### config.mk
export PLATFORM = ihp-sg13g2
export DESIGN_NAME = fetch_unit
export DESIGN_NICKNAME = d
export VERILOG_FILES = /design/src/rtl/cpu_pkg.sv /design/src/rtl/next_pc_sel.sv /design/src/rtl/fetch_unit.sv
export SDC_FILE = /design/constraint.sdc
export NUM_CORES = 1
export LEC_CHECK = 0
export BUFFER_PORTS_ARGS = -buffer_cell sg13g2_buf_4
export CORE_MARGIN = 22
export CORE_UTILIZATION = 25
export DETAILED_ROUTE_END_ITERATION = 7
export PLACE_DENSITY_LB_ADDON = 0.2
export SETUP_SLACK_MARGIN = 0.05
export SLEW_MARGIN = 20
export SYNTH_ARGS = -nofsm -noshare
export SYNTH_HDL_FRONTEND = slang
export SYNTH_SLANG_ARGS = --single-unit
### constraint.sdc
create_clock -name clk -period 3.1 [get_ports clk]
set_input_delay 0.31 -clock clk [delete_from_list [all_inputs] [get_ports clk]]
set_output_delay 0.31 -clock clk [all_outputs]
set_load 0.05 [all_outputs]
### src/rtl/cpu_pkg.sv
// cpu_pkg: shared fetch-stage types, instruction field positions and opcode encodings.
package cpu_pkg;
    typedef enum logic [1:0] {IDLE, FETCH, ISSUE} fetch_state_t;
    localparam int OPCODE_MSB = 31;
    localparam int OPCODE_LSB = 27;
    localparam int IMM_W = 16;
    localparam int JADDR_W = 27;
    localparam logic [4:0] OP_ADD = 5'b01000;
    localparam logic [4:0] OP_BEQ = 5'b11100;
    localparam logic [4:0] OP_BNE = 5'b11101;
    localparam logic [4:0] OP_J = 5'b00000;
    localparam logic [4:0] OP_JAL = 5'b00001;
    localparam logic [4:0] OP_JR = 5'b00010;
endpackage

### src/rtl/next_pc_sel.sv
// next_pc_sel: next-PC mux (jr > jump > taken branch > sequential) with branch-target adder.
module next_pc_sel
    import cpu_pkg::*;
#(
    parameter int ADDR_W = 32
) (
    input  logic [ADDR_W-1:0]  pc_plus4,
    input  logic [IMM_W-1:0]   imm,
    input  logic [JADDR_W-1:0] jaddr,
    input  logic               branch,
    input  logic               branch_ne,
    input  logic               zero,
    input  logic               jump,
    input  logic               jr_select,
    input  logic [ADDR_W-1:2]  jr_hi,
    output logic [ADDR_W-1:0]  next_pc
);
    logic [ADDR_W-1:0] jump_tgt, br_tgt, jmask;
    logic              take;
    always_comb begin
        // jump keeps only pc_plus4 bits above the 29-bit word-aligned jump field
        jmask    = ADDR_W'({(JADDR_W+2){1'b1}});
        jump_tgt = (pc_plus4 & ~jmask) | ADDR_W'({jaddr, 2'b00});
        br_tgt   = pc_plus4 + (ADDR_W'($signed(imm)) << 2);
        take     = branch & (zero ^ branch_ne);
        next_pc  = jr_select ? {jr_hi, 2'b00} : jump ? jump_tgt : take ? br_tgt : pc_plus4;
    end
endmodule

### src/rtl/fetch_unit.sv
// fetch_unit: PC, imem handshake FSM, instruction register and retired-instruction counter.
module fetch_unit
    import cpu_pkg::*;
#(
    parameter int              ADDR_W   = 32,
    parameter logic [ADDR_W-1:0] RESET_PC = '0,
    parameter int              CNT_W    = 32
) (
    input  logic              clk,
    input  logic              rst_n,
    output logic              imem_req,
    output logic [ADDR_W-1:0] imem_addr,
    input  logic              imem_ack,
    input  logic [31:0]       imem_rdata,
    output logic [31:0]       instr,
    output logic [4:0]        op_code,
    output logic              instr_valid,
    output logic [ADDR_W-1:0] pc,
    output logic [ADDR_W-1:0] pc_plus4,
    input  logic              exec_done,
    input  logic              branch,
    input  logic              branch_ne,
    input  logic              zero,
    input  logic              jump,
    input  logic              jr_select,
    input  logic [ADDR_W-1:0] jr_target,
    output logic              misalign_err,
    output logic [CNT_W-1:0]  retired
);
    fetch_state_t      state, state_next;
    logic [ADDR_W-1:0] next_pc;
    logic              load, retire;

    next_pc_sel #(.ADDR_W(ADDR_W)) u_sel (
        .pc_plus4  (pc_plus4),
        .imm       (instr[IMM_W-1:0]),
        .jaddr     (instr[JADDR_W-1:0]),
        .branch    (branch),
        .branch_ne (branch_ne),
        .zero      (zero),
        .jump      (jump),
        .jr_select (jr_select),
        .jr_hi     (jr_target[ADDR_W-1:2]),
        .next_pc   (next_pc)
    );

    always_ff @(posedge clk or negedge rst_n)
        if (!rst_n) state <= IDLE;
        else        state <= state_next;

    always_comb begin
        load        = (state == FETCH) && imem_ack;
        retire      = (state == ISSUE) && exec_done;
        state_next  = state == IDLE ? FETCH : load ? ISSUE : retire ? FETCH : state;
        imem_req    = state == FETCH;
        instr_valid = state == ISSUE;
        imem_addr   = pc;
        pc_plus4    = pc + ADDR_W'(4);
        op_code     = instr[OPCODE_MSB:OPCODE_LSB];
    end

    always_ff @(posedge clk or negedge rst_n)
        if (!rst_n) begin
            pc           <= RESET_PC;
            instr        <= '0;
            misalign_err <= 1'b0;
            retired      <= '0;
        end else begin
            if (load) instr <= imem_rdata;
            if (retire) begin
                pc      <= next_pc;
                retired <= retired + CNT_W'(1);
                if (jr_select && (jr_target[1:0] != 2'b00)) misalign_err <= 1'b1;
            end
        end
endmodule

### ihp-sg13g2_excerpts/config.mk
# Excerpt of ihp-sg13g2/config.mk
# A value set with ?= is a default, which the design's own settings replace.
export DONT_USE_CELLS += \
sg13g2_lgcp_1 \
sg13g2_sighold \
sg13g2_slgcp_1 \
sg13g2_dfrbp_2
export IO_PLACER_V ?= Metal2
export IO_PLACER_H ?= Metal3
export MIN_ROUTING_LAYER    ?= Metal2
export MAX_ROUTING_LAYER    ?= Metal5
### ihp-sg13g2_excerpts/tech.lef
# Excerpt of ihp-sg13g2/lef/sg13g2_tech.lef
LAYER Metal1
  TYPE ROUTING ;
  DIRECTION HORIZONTAL ;
  PITCH 0.42 ;
  WIDTH 0.16 ;
END Metal1
LAYER Metal2
  TYPE ROUTING ;
  DIRECTION VERTICAL ;
  PITCH 0.48 ;
  WIDTH 0.20 ;
END Metal2
LAYER Metal3
  TYPE ROUTING ;
  DIRECTION HORIZONTAL ;
  PITCH 0.42 ;
  WIDTH 0.20 ;
END Metal3
LAYER Metal4
  TYPE ROUTING ;
  DIRECTION VERTICAL ;
  PITCH 0.48 ;
  WIDTH 0.20 ;
END Metal4
LAYER Metal5
  TYPE ROUTING ;
  DIRECTION HORIZONTAL ;
  PITCH 0.42 ;
  WIDTH 0.20 ;
END Metal5
# Excerpt of ihp-sg13g2/lef/sg13g2_stdcell.lef
SITE CoreSite
  CLASS CORE ;
  SIZE 0.48 BY 3.78 ;
END CoreSite
### ihp-sg13g2_excerpts/setRC.tcl
# Excerpt of ihp-sg13g2/setRC.tcl
# Resistance in kohm and capacitance in pF, per um of wire. Final timing uses extracted values instead.
set_layer_rc -layer Metal2 -resistance 2.53519E-03 -capacitance 1.69121E-04
set_layer_rc -layer Metal3 -resistance 1.54329E-03 -capacitance 1.82832E-04
set_layer_rc -layer Metal4 -resistance 6.31424E-04 -capacitance 1.66454E-04
set_layer_rc -layer Metal5 -resistance 6.84051E-04 -capacitance 8.57431E-05
set_wire_rc -signal -resistance 2.07259E-03 -capacitance 1.73072E-04
set_wire_rc -clock -resistance 2.48603E-03 -capacitance 1.44812E-04
### ihp-sg13g2_excerpts/cells.lib
/* Parts of the Liberty data used for synthesis and timing (excerpt, values as in the source). It
   holds, for a selection of cell families, the type with the most total area after synthesis of run
   1. Some cells of the worst setup path after layout of run 1 are included. Delay tables are given
   for some arcs of that path, cut to the rows and columns near its slews and loads. Further tables
   are examples, with their first few index points only. Everything else is left out. */
/* ihp-sg13g2/lib/sg13g2_stdcell_typ_1p20V_25C.lib */
library (sg13g2_stdcell_typ_1p20V_25C) {
  delay_model : table_lookup;
  capacitive_load_unit (1,pf);
  leakage_power_unit : "1pW";
  time_unit : "1ns";
  voltage_unit : "1V";
  input_threshold_pct_fall : 50;
  input_threshold_pct_rise : 50;
  nom_temperature : 25;
  nom_voltage : 1.2;
  output_threshold_pct_fall : 50;
  output_threshold_pct_rise : 50;
  slew_lower_threshold_pct_fall : 20;
  slew_lower_threshold_pct_rise : 20;
  slew_upper_threshold_pct_fall : 80;
  slew_upper_threshold_pct_rise : 80;
  operating_conditions (sg13g2_stdcell_typ_1p20V_25C) {
    process : 1;
    temperature : 25;
    voltage : 1.2;
  }
  power_lut_template (POWER_7x7ds1) {
    variable_1 : input_transition_time;
    variable_2 : total_output_net_capacitance;
  }
  lu_table_template (TIMING_DELAY_7x7ds1) {
    variable_1 : input_net_transition;
    variable_2 : total_output_net_capacitance;
  }
  power_lut_template (passive_POWER_7x1ds1) {
    variable_1 : input_transition_time;
  }
  cell (sg13g2_and2_1) {
    area : 9.072;
    pin (X) {
      direction : "output";
      function : "(A*B)";
      max_capacitance : 0.3;
      timing () {
        related_pin : "B";
        timing_sense : positive_unate;
        timing_type : combinational;
        cell_rise (TIMING_DELAY_7x7ds1) {
          index_1 ("0.0186, 0.0966");
          index_2 ("0.001, 0.0234, 0.039");
          values ( \
            "0.0708644, 0.139707, 0.183297", \
            "0.101782, 0.171414, 0.21506" \
          );
        }
      }
    }
    pin (A) {
      direction : "input";
      capacitance : 0.00254256;
    }
    pin (B) {
      direction : "input";
      capacitance : 0.00253612;
    }
  }
  cell (sg13g2_buf_4) {
    area : 14.5152;
    pin (X) {
      direction : "output";
      function : "A";
      max_capacitance : 1.2;
      timing () {
        related_pin : "A";
        timing_sense : positive_unate;
        timing_type : combinational;
        cell_rise (TIMING_DELAY_7x7ds1) {
          index_1 ("0.0186, 0.0966, 0.174, 0.3294");
          index_2 ("0.001, 0.0936, 0.156");
          values ( \
            "0.0708627, 0.146472, 0.190494", \
            "0.112562, 0.189354, 0.233147", \
            "0.142069, 0.221334, 0.264958", \
            "0.186016, 0.270647, 0.313167" \
          );
        }
      }
    }
    pin (A) {
      direction : "input";
      capacitance : 0.00370215;
    }
  }
  cell (sg13g2_dfrbpq_1) {
    area : 48.9888;
    cell_leakage_power : 510.516;
    pin (Q) {
      direction : "output";
      function : "IQ";
      max_capacitance : 0.3;
      timing () {
        related_pin : "CLK";
        timing_sense : non_unate;
        timing_type : rising_edge;
        cell_rise (TIMING_DELAY_7x7ds1) {
          index_1 ("0.0186, 0.0966");
          index_2 ("0.039, 0.0648");
          values ( \
            "0.264872, 0.336742", \
            "0.303134, 0.374646" \
          );
        }
      }
    }
    pin (CLK) {
      direction : "input";
      capacitance : 0.00276968;
      internal_power () {
        rise_power (passive_POWER_7x1ds1) {
          index_1 ("0.0186, 0.0966, 0.174");
          values ( \
            "0.0110468, 0.0106605, 0.0106869" \
          );
        }
      }
    }
    pin (D) {
      direction : "input";
      capacitance : 0.00141962;
    }
    pin (RESET_B) {
      direction : "input";
      capacitance : 0.00508666;
    }
    ff (IQ,IQN) {
      clear : "RESET_B'";
      clocked_on : "CLK";
      next_state : "D";
    }
  }
  cell (sg13g2_mux2_1) {
    area : 18.144;
    cell_leakage_power : 246.339;
    pin (X) {
      direction : "output";
      function : "(!S*A0)+(S*A1)";
      max_capacitance : 0.3;
      internal_power () {
        related_pin : "S";
        rise_power (POWER_7x7ds1) {
          index_1 ("0.0186, 0.0966, 0.174");
          index_2 ("0.001, 0.0234");
          values ( \
            "0.00907677, 0.00945737", \
            "0.00898543, 0.00934673", \
            "0.00895423, 0.00924473" \
          );
        }
      }
    }
    pin (A0) {
      direction : "input";
      capacitance : 0.00278055;
    }
    pin (A1) {
      direction : "input";
      capacitance : 0.00288461;
    }
    pin (S) {
      direction : "input";
      capacitance : 0.00505031;
    }
  }
  cell (sg13g2_nand3_1) {
    area : 9.072;
    pin (Y) {
      direction : "output";
      function : "!(A*B*C)";
      max_capacitance : 0.3;
      timing () {
        related_pin : "C";
        timing_sense : negative_unate;
        timing_type : combinational;
        cell_fall (TIMING_DELAY_7x7ds1) {
          index_1 ("0.0186, 0.0966, 0.174");
          index_2 ("0.001, 0.0234, 0.039");
          values ( \
            "0.0571511, 0.192513, 0.285443", \
            "0.0828929, 0.223763, 0.317191", \
            "0.099889, 0.250183, 0.344842" \
          );
        }
      }
    }
    pin (A) {
      direction : "input";
      capacitance : 0.00287977;
    }
    pin (B) {
      direction : "input";
      capacitance : 0.00300949;
    }
    pin (C) {
      direction : "input";
      capacitance : 0.00297917;
    }
  }
  cell (sg13g2_nor4_2) {
    area : 21.7728;
    pin (Y) {
      direction : "output";
      function : "!(A+B+C+D)";
      max_capacitance : 0.6;
      timing () {
        related_pin : "A";
        timing_sense : negative_unate;
        timing_type : combinational;
        cell_rise (TIMING_DELAY_7x7ds1) {
          index_1 ("0.0966, 0.174, 0.3294");
          index_2 ("0.001, 0.0468");
          values ( \
            "0.13666, 0.41212", \
            "0.153314, 0.431654", \
            "0.175937, 0.465974" \
          );
        }
      }
    }
    pin (A) {
      direction : "input";
      capacitance : 0.00575888;
    }
    pin (B) {
      direction : "input";
      capacitance : 0.00571716;
    }
    pin (C) {
      direction : "input";
      capacitance : 0.00567206;
    }
    pin (D) {
      direction : "input";
      capacitance : 0.00553397;
    }
  }
  cell (sg13g2_o21ai_1) {
    area : 9.072;
    cell_leakage_power : 126.64;
    pin (Y) {
      direction : "output";
      function : "!((A1+A2)*B1)";
      max_capacitance : 0.3;
    }
    pin (A1) {
      direction : "input";
      capacitance : 0.00337155;
    }
    pin (A2) {
      direction : "input";
      capacitance : 0.0033406;
    }
    pin (B1) {
      direction : "input";
      capacitance : 0.00320963;
    }
  }
  cell (sg13g2_xnor2_1) {
    area : 14.5152;
    cell_leakage_power : 194.767;
    pin (Y) {
      direction : "output";
      function : "!(A^B)";
      max_capacitance : 0.3;
    }
    pin (A) {
      direction : "input";
      capacitance : 0.00562179;
    }
    pin (B) {
      direction : "input";
      capacitance : 0.00508831;
    }
  }
}
### Cells and area after synthesis of run 1, for the excerpt's cell types

Instances and area
* dfrbpq_1: count 97, area 4751.9 um^2
* mux2_1: count 59, area 1070.5 um^2
* o21ai_1: count 92, area 834.6 um^2
* xnor2_1: count 52, area 754.8 um^2
* nand3_1: count 34, area 308.4 um^2
* and2_1: count 24, area 217.7 um^2
* nor4_2: count 7, area 152.4 um^2
* buf_4: count 10, area 145.2 um^2
* other types (33): count 611, area 5828.8 um^2
* all cells: count 986, area 14064.3 um^2

### Cell delays on the worst setup path of the routed design of run 1

Loads are pin plus wire capacitance. Wire resistance can move a delay away from a plain table lookup.

* path type: reg-to-output
* clock arrival at the launching flip-flop: 0.3146 ns

Arcs
* dfrbpq_1: pins CLK -> Q, edge in and out rise -> rise, wire delay to the input 0.0000 ns, slew at the input 0.0312 ns, output load 0.0456 pF, arc delay 0.2890 ns
* nand4_1: pins B -> Y, edge in and out rise -> fall, wire delay to the input 0.0004 ns, slew at the input 0.1892 ns, output load 0.0135 pF, arc delay 0.2293 ns
* nor4_2: pins A -> Y, edge in and out fall -> rise, wire delay to the input 0.0001 ns, slew at the input 0.1904 ns, output load 0.0032 pF, arc delay 0.1691 ns
* buf_2: pins A -> X, edge in and out rise -> rise, wire delay to the input 0.0000 ns, slew at the input 0.1022 ns, output load 0.0383 pF, arc delay 0.1526 ns
* nand3_1: pins C -> Y, edge in and out rise -> fall, wire delay to the input 0.0012 ns, slew at the input 0.0880 ns, output load 0.0119 pF, arc delay 0.1482 ns
* nor3_1: pins C -> Y, edge in and out fall -> rise, wire delay to the input 0.0002 ns, slew at the input 0.1362 ns, output load 0.0169 pF, arc delay 0.2392 ns
* and4_1: pins D -> X, edge in and out rise -> rise, wire delay to the input 0.0003 ns, slew at the input 0.2482 ns, output load 0.0140 pF, arc delay 0.2528 ns
* and2_1: pins B -> X, edge in and out rise -> rise, wire delay to the input 0.0002 ns, slew at the input 0.0821 ns, output load 0.0187 pF, arc delay 0.1508 ns
* and3_1: pins C -> X, edge in and out rise -> rise, wire delay to the input 0.0002 ns, slew at the input 0.0882 ns, output load 0.0110 pF, arc delay 0.1626 ns
* xor2_1: pins B -> X, edge in and out rise -> rise, wire delay to the input 0.0001 ns, slew at the input 0.0635 ns, output load 0.0128 pF, arc delay 0.1612 ns
* buf_4: pins A -> X, edge in and out rise -> rise, wire delay to the input 0.0001 ns, slew at the input 0.1374 ns, output load 0.0674 pF, arc delay 0.1819 ns

* arrival time: 2.4577 ns
* data required time: 2.7900 ns
* setup slack: 0.3323 ns

==> results of run 1 <==
[layer usage]
metal / share of wire, % / global-route usage, % / vias up
Metal5: 0 / 0 / -
Metal4: 1.8 / 0 / 0
Metal3: 46 / 11.78 / 167
Metal2: 52 / 17.37 / 3624
Metal1: - / - / 3942
[area by class of cell]
cell class | instances | area share (%)
Multi-Input combinational cell | 714 | 43.20
Sequential cell | 97 | 26.45
Timing Repair Buffer | 356 | 24.00
Clock buffer | 17 | 4.170
Inverter | 48 | 1.484
Clock inverter | 15 | 0.4544
Tie cell | 6 | 0.2424
[state kept, by name, indices dropped and copies added (netlist names)]
signal        count
imem_addr        30
instr            32
misalign_err      1
retired          32
state             2
[per-stage QoR]
stage / worst slack (ns) / cell area (µm²)
floorplan: 0.2927 / 14100
global placement: 0.2175 / 16990
detailed placement: 0.1882 / 16990
CTS: 0.1221 / 17820
global route: 0.05365 / 17970
finish: 0.3323 / 17970
[cell families (layout without fill, tap and decap cells)]
kind of cell	after synthesis	in the layout	share of synthesized area (%)
and+or+nand+nor	373	373	24.33
AOI/OAI and AO/OA	199	199	14.17
buffers and inverters	174	436	11.07
DFF	97	97	33.79
xor gates and xnor gates	79	79	8.153
muxes	63	63	8.437
other	1	6	0.05160
[synthesized netlist by cell type (2+ instances only)]
library cell  count
mux4_1            2
or4_1             4
and4_1           10
o21ai_1          92
or3_1             4
buf_16            2
or2_2             4
a221oi_1         18
or3_2             2
mux2_2            2
nor3_1           25
nand2b_1         21
buf_2             8
nand2_2           2
mux2_1           59
nor2_1           72
buf_8            13
a22oi_1          24
nand4_1          17
nand2_1          93
a21oi_1          52
dfrbpq_1         97
nor2b_1           4
buf_4            10
nor4_1           14
nand3_1          34
xnor2_1          52
a21o_1           13
inv_2             3
and3_1           14
and2_1           24
buf_1            93
or2_1            13
xor2_1           27
nor2_2            4
nand3b_1          3
inv_1            45
nor4_2            7
[how the worst max path moves through the flow]
stage                   from       endpoint  slack [ns]  cells past startpoint
2_1_floorplan   imem_addr[8]  imem_addr[30]        0.29                     15
3_3_place_gp    imem_addr[3]  imem_addr[17]        0.22                     14
3_5_place_dp    imem_addr[3]  imem_addr[17]        0.19                     14
4_1_cts         imem_addr[2]   pc_plus4[31]        0.12                      9
5_1_grt        imem_addr[12]   pc_plus4[31]        0.05                     10
6_report       imem_addr[12]   pc_plus4[31]        0.33                     10
[power by group through the flow]
stage               Sequential, mW  Clock [mW]  Combinational [mW]
floorplan                     3.21           0                2.97
global placement              2.71           0                5.08
detailed placement            2.71           0                5.08
CTS                           2.70        1.28                5.09
global route                  2.76        1.34                5.42
finish                        2.69        1.24                5.07
[repair_timing]
item	4_1_cts	5_1_grt
setup buffers	0	15
setup endpoints to repair	0	17
resized for setup	0	2
[critical path, delay by kind of cell (launching register included)]
family / cells / cell delay (ns)
simple gates: 7 / 1.35
buf+inv: 2 / 0.33
flops: 1 / 0.29
xor+xnor: 1 / 0.16
[layout by cell type (no fill, tap or decap), types with 6 or more instances in the layout]
cell type and instances:
a21o_1 13, nand3_1 34, nor3_1 24, xnor2_1 52, nand2_1 93, nor2_1 72, dfrbpq_1 97, nand2b_1 21
and2_1 24, nor4_2 7, a21oi_1 51, xor2_1 27, nor4_1 14, or2_1 13, tielo 6, mux2_1 59
buf_4 235, a221oi_1 18, a22oi_1 24, o21ai_1 92, nand4_1 17, buf_1 116, inv_1 60, and3_1 14
and4_1 10, buf_16 16
==> flow_summary.json, run 1 <==
{
  "cts_hold_repair.buffers": 0,
  "start_util_pct": 25.36,
  "core_um2": 55460,
  "rr_endpoint": "imem_addr[25]",
  "synth_seq_area_share_pct": 33.79,
  "cp.required_ns": 2.79,
  "dieWidth_um": 281.2,
  "synth_seq_cells": 97,
  "cts_sinks": 97,
  "skew_ns": 0.02062,
  "arrival_ns": 2.46,
  "powerDensity_nw_per_um2": 501.1,
  "viasPerCell": 6.172,
  "core.rowCount": 62,
  "ios": 241,
  "yosys_most_used_dff": "dfrbpq_1",
  "fin_hold_ws_ns": 0.1841,
  "synth_area_um2": 14070,
  "synth_top_area_share_pct": 33.79,
  "fillers": 3756,
  "p_leak_nw": 2439,
  "power_frac_comb_pct": 56.3,
  "yosys_warnings": 1,
  "cp_max_fo": 8,
  "grt_pass1_vias": 8077,
  "fin_cells": 1253,
  "wire_per_inst_um": 35.08,
  "grt_usage_pct": 7.146,
  "violations": "max-fanout violations",
  "worstPathCellList": "nand4_1 > nor4_2 > buf_2 > nand3_1 > nor3_1 > and4_1 > and2_1 > and3_1 > xor2_1 > buf_4",
  "syn_inst": 986,
  "grt.overflow.total": 0,
  "gp_congestion": 0.5702,
  "crit_slowest_cell": "dfrbpq_1",
  "postRouteAntennaNets": 0,
  "end_kind": "output pin",
  "register_area_um2": 4752,
  "syn_to_final_growth_pct": 27.75,
  "hold_viol": 0,
  "clk_latency_ns": 0.32,
  "worstHoldPathCells": 2,
  "p_sw_share_pct": 44.61,
  "drive_above_1_share_pct": 22.75,
  "status": "complete, but fails checks",
  "cp_slowest_stage_delay_ns": 0.29,
  "critPathKind": "flip-flop to output pin",
  "port_buffers": 234,
  "total_power_mw": 9.003,
  "finalSetupViolations": 0,
  "nNetsFinal": 1313,
  "cts_buffers": 17,
  "min_period_ns": 2.768,
  "vdd_drop_max_v": 0.006087,
  "final_util_pct": 32.40,
  "r2r_start": "imem_addr[3]",
  "n_antenna_cell": 0,
  "antenna_found_initial": 0,
  "dr_wl_metal3_um": 20120,
  "whs_endpoint": "instr[4]",
  "tns_ns": 0,
  "dp_hpwl_um": 36190,
  "drv_cap": 0,
  "internal_power_mw": 4.984,
  "synthTopCellsByArea": "dfrbpq_1, mux2_1, o21ai_1",
  "rsz0062_at_grt": "false",
  "hp-start": "imem_rdata[4]",
  "drt-initial-drc-count": 397,
  "r2r_slack_ns": 0.35,
  "dp.cells": 1206,
  "vias": 7733,
  "htreeDepth": 4,
  "die_h_um": 281.2,
  "tightestPinTransition_ns": 0.3848,
  "drv_fanout": 1,
  "clock_tree.buffer_depth": 2,
  "cts.clk_slew.worst_paths_ns": 0.03,
  "worstHoldPathType": "input port to flip-flop",
  "worstRegToRegCells": 15,
  "p_clk_share_pct": 13.8,
  "report.final.slew_viol_count": 0,
  "max_freq_mhz": 361.3,
  "post-route-period-util_pct": 89.28,
  "dr_wl_metal4_um": 800,
  "firstDrtPassIters": 4,
  "tritoncts": "built",
  "route.detailed.drc": 0,
  "syn_area_per_cell_um2": 14.26,
  "pwr-share-seq_pct": 29.9,
  "grt_pass1_wl_um": 63780,
  "startpoint_type": "flip-flop",
  "switching_power_mw": 4.016,
  "synth.distinct_cells": 41,
  "wl_metal2_um": 23030,
  "dieArea_um2": 79070,
  "nWellTaps": 0,
  "multi_input_area_um2": 7762,
  "max_slew_margin_pct": 84.65,
  "postRouteWirelength_um": 43950,
  "synth_largest_area_cell": "dfrbpq_1",
  "grt_start_max_net_pins": 17,
  "clockRootBuffer": "buf_8"
}
No activity file was read; power rests on OpenSTA's default activity.
==> run 2, diff against run 1 <==
Settings changed: ABC_AREA set to 1, SYNTH_HIERARCHICAL set to 1.
==> run 2 against run 1 <==
- the run still ends with max-fanout violations unresolved
- final cell count is 11% lower
- clock skew is 0.012 ns lower
- power is 66% lower
- worst setup slack worse by 0.25 ns
- final area is 9.0% lower
- via count is 20% lower
- critical endpoint is now imem_addr[30]
- highest routed layer unchanged
==> flow_summary.json, run 2 <==
{
  "status": "complete, but fails checks",
  "violations": "max-fanout violations",
  "p_sw_share_pct": 16.47,
  "rsz0062_at_grt": "true",
  "vdd_drop_max_v": 0.007566,
  "synth_nets": 881,
  "startpoint_type": "flip-flop",
  "power_frac_comb_pct": 4.3,
  "post-route-period-util_pct": 97.20,
  "worstHoldPathCells": 2,
  "max_slew_margin_pct": 79.05,
  "synth_top_area_share_pct": 41.27,
  "route.detailed.drc": 0,
  "placed_area_um2": 15200,
  "viasPerCell": 5.570,
  "dieArea_um2": 68030,
  "synth_comb_area_leader": "simple AND/OR/NAND/NOR gates",
  "wire_per_inst_um": 30.74,
  "cp_slowest_stage_delay_ns": 0.19,
  "pwr-share-seq_pct": 55.5,
  "hp-start": "imem_ack",
  "cp.buffers_inverters": 4,
  "total_power_mw": 3.034,
  "n_antenna_cell": 0,
  "synth_area_um2": 11750,
  "syn_to_final_growth_pct": 39.18,
  "switching_power_uw": 499.5,
  "grt.overflow.total": 0,
  "syn_area_per_cell_um2": 14.55,
  "worstRegToRegCells": 26,
  "yosys_warnings": 4,
  "fin_hold_ws_ns": 0.1602,
  "register_area_um2": 4857,
  "crit_path_start": "imem_addr[3]",
  "tritoncts": "built",
  "skew_ns": 0.008371,
  "synth_xor_area_share_pct": 8.892,
  "cts_sinks": 99,
  "drv_cap": 0,
  "powerDensity_nw_per_um2": 185.5,
  "r2r_start": "imem_addr[3]",
  "clockRootBuffer": "buf_8",
  "worstHoldPathType": "input port to flip-flop",
  "cp.required_ns": 3.28,
  "cpLargestDelayFamily": "simple AND/OR/NAND/NOR gates",
  "p_clk_share_pct": 40.1,
  "arrival_ns": 3.19,
  "cts_hold_repair.buffers": 0,
  "synth_compound_area_share_pct": 12.73,
  "critPathKind": "flip-flop to flip-flop",
  "report.final.slew_viol_count": 0,
  "min_period_ns": 3.013,
  "core.rowCount": 57,
  "fin_area_um2": 16360,
  "port_buffers": 240,
  "synthTopCellsByCount": "dfrbpq_1, o21ai_1, nand2_1",
  "fillers": 3095,
  "cts_buffers": 17,
  "ios": 241,
  "crit_slowest_cell": "dfrbpq_2",
  "dp_hpwl_um": 28360,
  "vias": 6199,
  "final_cell_mix": "buf_4, dfrbpq_1, buf_1, inv_1, o21ai_1",
  "end_kind": "flip-flop",
  "hold_viol": 0,
  "drv_fanout": 1,
  "grt_pass1_wl_um": 50080,
  "clock_tree.buffer_depth": 2,
  "synth_seq_area_share_pct": 41.27,
  "yosys_most_used_dff": "dfrbpq_1",
  "path_depth": 26,
  "postRouteAntennaNets": 0,
  "postRouteWirelength_um": 34210,
  "tightestPinTransition_ns": 0.5252,
  "start_util_pct": 25.20,
  "cp_common_cell": "nand2_2",
  "grt_start_max_net_pins": 17,
  "gp_congestion": 0.5803,
  "internal_power_mw": 2.532,
  "final_common_cell": "buf_4",
  "drive_above_1_share_pct": 30.55,
  "core_um2": 46640,
  "synth.area.mux_share_pct": 7.565,
  "antenna_found_initial": 0,
  "synth_largest_area_cell": "dfrbpq_1",
  "synthTopCellsByArea": "dfrbpq_1, mux2_1, o21ai_1",
  "htreeDepth": 4,
  "nWellTaps": 0,
  "grt_pass1_vias": 6577,
  "grt_usage_pct": 6.564,
  "die_h_um": 260.8,
  "syn_inst": 808,
  "firstDrtPassIters": 4,
  "dieWidth_um": 260.8,
  "p_leak_nw": 2000,
  "nNetsFinal": 1175,
  "finalSetupViolations": 0,
  "cp_max_fo": 4,
  "max_freq_mhz": 331.9,
  "clk_latency_ns": 0.30,
  "synth.distinct_cells": 29,
  "cts.clk_slew.worst_paths_ns": 0.03,
  "synth_seq_cells": 99,
  "multi_input_area_um2": 5984,
  "synth.most_common_cell": "dfrbpq_1",
  "synth-simple-area-share_pct": 21.03,
  "drt-initial-drc-count": 195
}
run 2: repair_timing:
action	in CTS	in global routing
setup endpoints to repair	14	16
setup buffers	7	25
gates resized for setup	0	24
pin swaps	3	15
run 2: logic make-up (layout without fill, tap and decap cells):
group,count (synthesis),in the layout
compound gates,160,160
xor+xnor,72,72
buf+inv,143,448
flops,99,99
mux,49,49
simple gates,285,285
run 2: worst paths after layout:
| check | endpoint | slack [ns] |
|---|---|---|
| worst max-delay path | imem_addr[30] | 0.09 |
| worst min-delay path | state[0] | 0.16 |
| worst max register to register | imem_addr[30] | 0.09 |
| worst min register to register | retired[31] | 0.29 |
| max in group asynchronous | imem_addr[13] | 2.10 |
| min in group asynchronous | misalign_err | 0.24 |
run 2: final cells by class:
class | instances | area share (%)
multi-input combinational | 566 | 36.58
sequential | 99 | 29.69
timing repair buffer | 339 | 26.02
clock buffer | 17 | 4.581
inverter | 79 | 2.695
clock inverter | 13 | 0.4326
run 2: stage by stage:
| step | instances | setup TNS, ns | utilization (%) | setup slack [ns] |
|---|---|---|---|---|
| after floorplan | 808 | -2.722 | - | -0.4421 |
| after global placement | 1052 | -0.1207 | 32.60 | -0.06713 |
| after detailed placement | 1052 | -0.5373 | 32.60 | -0.1796 |
| after CTS | 1089 | 0 | 34.48 | 0.05271 |
| after global routing | 1113 | -0.7741 | 35.07 | -0.1641 |
| final | 1113 | 0 | 35.07 | 0.08681 |
run 2: routing by layer:
| layer | up-vias | wire length (µm) | GRT usage [%] |
|---|---|---|---|
| Metal1 | 3320 | - | - |
| Metal2 | 2826 | 17500 | 14.85 |
| Metal3 | 53 | 16310 | 11.62 |
| Metal4 | 0 | 404 | 0.08909 |
| Metal5 | - | 0 | 0 |
run 2: power groups by stage:
stage | sequential, mW | combinational [mW] | clock, mW
2_1_floorplan | 1.70 | 0.0469 | 0
4_1_cts | 1.68 | 0.135 | 1.26
3_3_place_gp | 1.70 | 0.135 | 0
5_1_grt | 1.68 | 0.146 | 1.31
3_5_place_dp | 1.70 | 0.134 | 0
6_report | 1.68 | 0.132 | 1.22
==> run 3, diff against run 2 <==
Settings changed: CORE_UTILIZATION 25 to 30.
==> run 3 against run 2 <==
- the flow still finishes with violations (max-fanout violations)
- combinational power hardly changed
- register-to-register slack worse by 0.06 ns
- power shrank 0.43%
- core utilization increased by 7.2 points
- clock power about the same
- clock-buffer cell count unchanged
- via count shrank 0.61%
- critical path type unchanged
==> flow_summary.json, run 3 (same netlist as run 2, synthesis figures left out) <==
{
  "startpoint_type": "flip-flop",
  "dieWidth_um": 241.9,
  "start_util_pct": 30.24,
  "fin_hold_ws_ns": 0.1701,
  "grt_usage_pct": 7.334,
  "cts_sinks": 99,
  "fin_area_um2": 16420,
  "port_buffers": 240,
  "nWellTaps": 0,
  "vias": 6161,
  "dieArea_um2": 58530,
  "skew_ns": 0.002848,
  "min_period_ns": 3.074,
  "powerDensity_nw_per_um2": 183.9,
  "grt.overflow.total": 0,
  "violations": "max-fanout violations",
  "core.rowCount": 52,
  "tightestPinTransition_ns": 0.4233,
  "hold_viol": 0,
  "p_clk_share_pct": 39.9,
  "postRouteWirelength_um": 32850,
  "r2r_start": "imem_addr[3]",
  "tns_ns": 0,
  "vdd_drop_max_v": 0.005310,
  "total_power_mw": 3.021,
  "clockRootBuffer": "buf_8",
  "clock_tree.buffer_depth": 2,
  "grt_start_max_net_pins": 17,
  "antenna_found_initial": 0,
  "crit_path_start": "imem_addr[3]",
  "tritoncts": "built",
  "max_slew_margin_pct": 83.12,
  "drv_cap": 0,
  "cts.clk_slew.worst_paths_ns": 0.03,
  "switching_power_uw": 486.1,
  "drv_fanout": 1,
  "final_cell_mix": "buf_4, buf_1, dfrbpq_1, inv_1, o21ai_1",
  "viasPerCell": 5.511,
  "finalSetupViolations": 0,
  "post-route-period-util_pct": 99.15,
  "worstRegToRegCells": 28,
  "pwr-share-seq_pct": 55.8,
  "cts_buffers": 17,
  "rsz0062_at_grt": "true",
  "drt-initial-drc-count": 285,
  "gp_congestion": 0.5628,
  "end_kind": "flip-flop",
  "p_sw_share_pct": 16.09,
  "critPathKind": "flip-flop to flip-flop",
  "htreeDepth": 4,
  "core_um2": 38870,
  "hp-start": "imem_ack",
  "dp.cells": 1052,
  "arrival_ns": 3.25,
  "n_antenna_cell": 0,
  "fin_ws_ns": 0.02646,
  "worstHoldPathType": "input port to flip-flop",
  "crit_slowest_cell": "xor2_1",
  "status": "complete, but fails checks",
  "internal_power_mw": 2.533,
  "worstHoldPathCells": 2,
  "grt_pass1_wl_um": 47940,
  "nNetsFinal": 1180,
  "route.detailed.drc": 0,
  "ios": 241,
  "pre_cts_slack_ns": -0.1034,
  "placed_area_um2": 15200,
  "wire_per_inst_um": 29.38,
  "max_freq_mhz": 325.4,
  "grt_pass1_vias": 6465,
  "drive_above_1_share_pct": 29.79,
  "power_frac_comb_pct": 4.3,
  "cp_max_fo": 5,
  "die_h_um": 241.9,
  "firstDrtPassIters": 4,
  "final_util_pct": 42.25,
  "cp.required_ns": 3.28,
  "postRouteAntennaNets": 0,
  "p_leak_nw": 1512,
  "final_common_cell": "buf_4",
  "dp_hpwl_um": 27390,
  "syn_to_final_growth_pct": 39.73,
  "fin_cells": 1118,
  "cp_common_cell": "nand2_2",
  "clk_latency_ns": 0.30,
  "report.final.slew_viol_count": 0,
  "cp_slowest_stage_delay_ns": 0.22
}
-- run 3: changes by cell type in the layout (fill, tap and decap cells not counted), moves of 2 or more --
cell,before,now
buf_2,11,6
buf_1,87,97
inv_2,6,4
inv_1,86,88
buf_4,238,236
-- run 3: layer usage --
layer	vias to the layer above	global-route usage, %	share of wire [%]	routed length, µm
Metal1	3335	-	-	-
Metal3	79	12.48	46	15240
Metal4	0	0	1.4	468
Metal2	2747	17.36	52	17140
Metal5	-	0	0	0
-- run 3: power groups by stage --
stage          clock network (mW)  logic [mW]  registers (mW)
2_1_floorplan                   0      0.0469            1.70
4_1_cts                      1.24       0.133            1.68
5_1_grt                      1.29       0.145            1.68
3_5_place_dp                    0       0.133            1.70
6_report                     1.21       0.131            1.68
3_3_place_gp                    0       0.133            1.70
-- run 3: layout make-up --
class / count / area (µm²)
Fill cell: 2485 / 22450
Clock inverter: 13 / 70.76
Inverter: 79 / 437.3
Sequential cell: 99 / 4857
Multi-Input combinational cell: 566 / 5986
Clock buffer: 17 / 749.3
Timing Repair Buffer: 344 / 4324
-- run 3: timing repair --
action,CTS,global route
hold buffers,0,0
gates cloned,0,0
setup endpoints to repair,14,16
gates resized for setup,0,23
setup buffers,5,32
pin swaps,2,16
-- run 3: critical path, delay by kind of cell, from the launching register on --
kind / cells / cell delay (ns)
AOI/OAI and AO/OA: 2 / 0.15
xor gates and xnor gates: 3 / 0.41
buffers and inverters: 4 / 0.43
DFF: 1 / 0.21
and+or+nand+nor: 19 / 1.76
-- run 3: path summary, 6_finish.rpt --
path / slack (ns) / to
setup / recovery: 0.03 / imem_addr[29]
hold / removal: 0.17 / state[0]
setup reg to reg: 0.03 / imem_addr[29]
hold reg to reg: 0.28 / misalign_err
max in group asynchronous: 2.17 / imem_addr[13]
min in group asynchronous: 0.21 / retired[24]
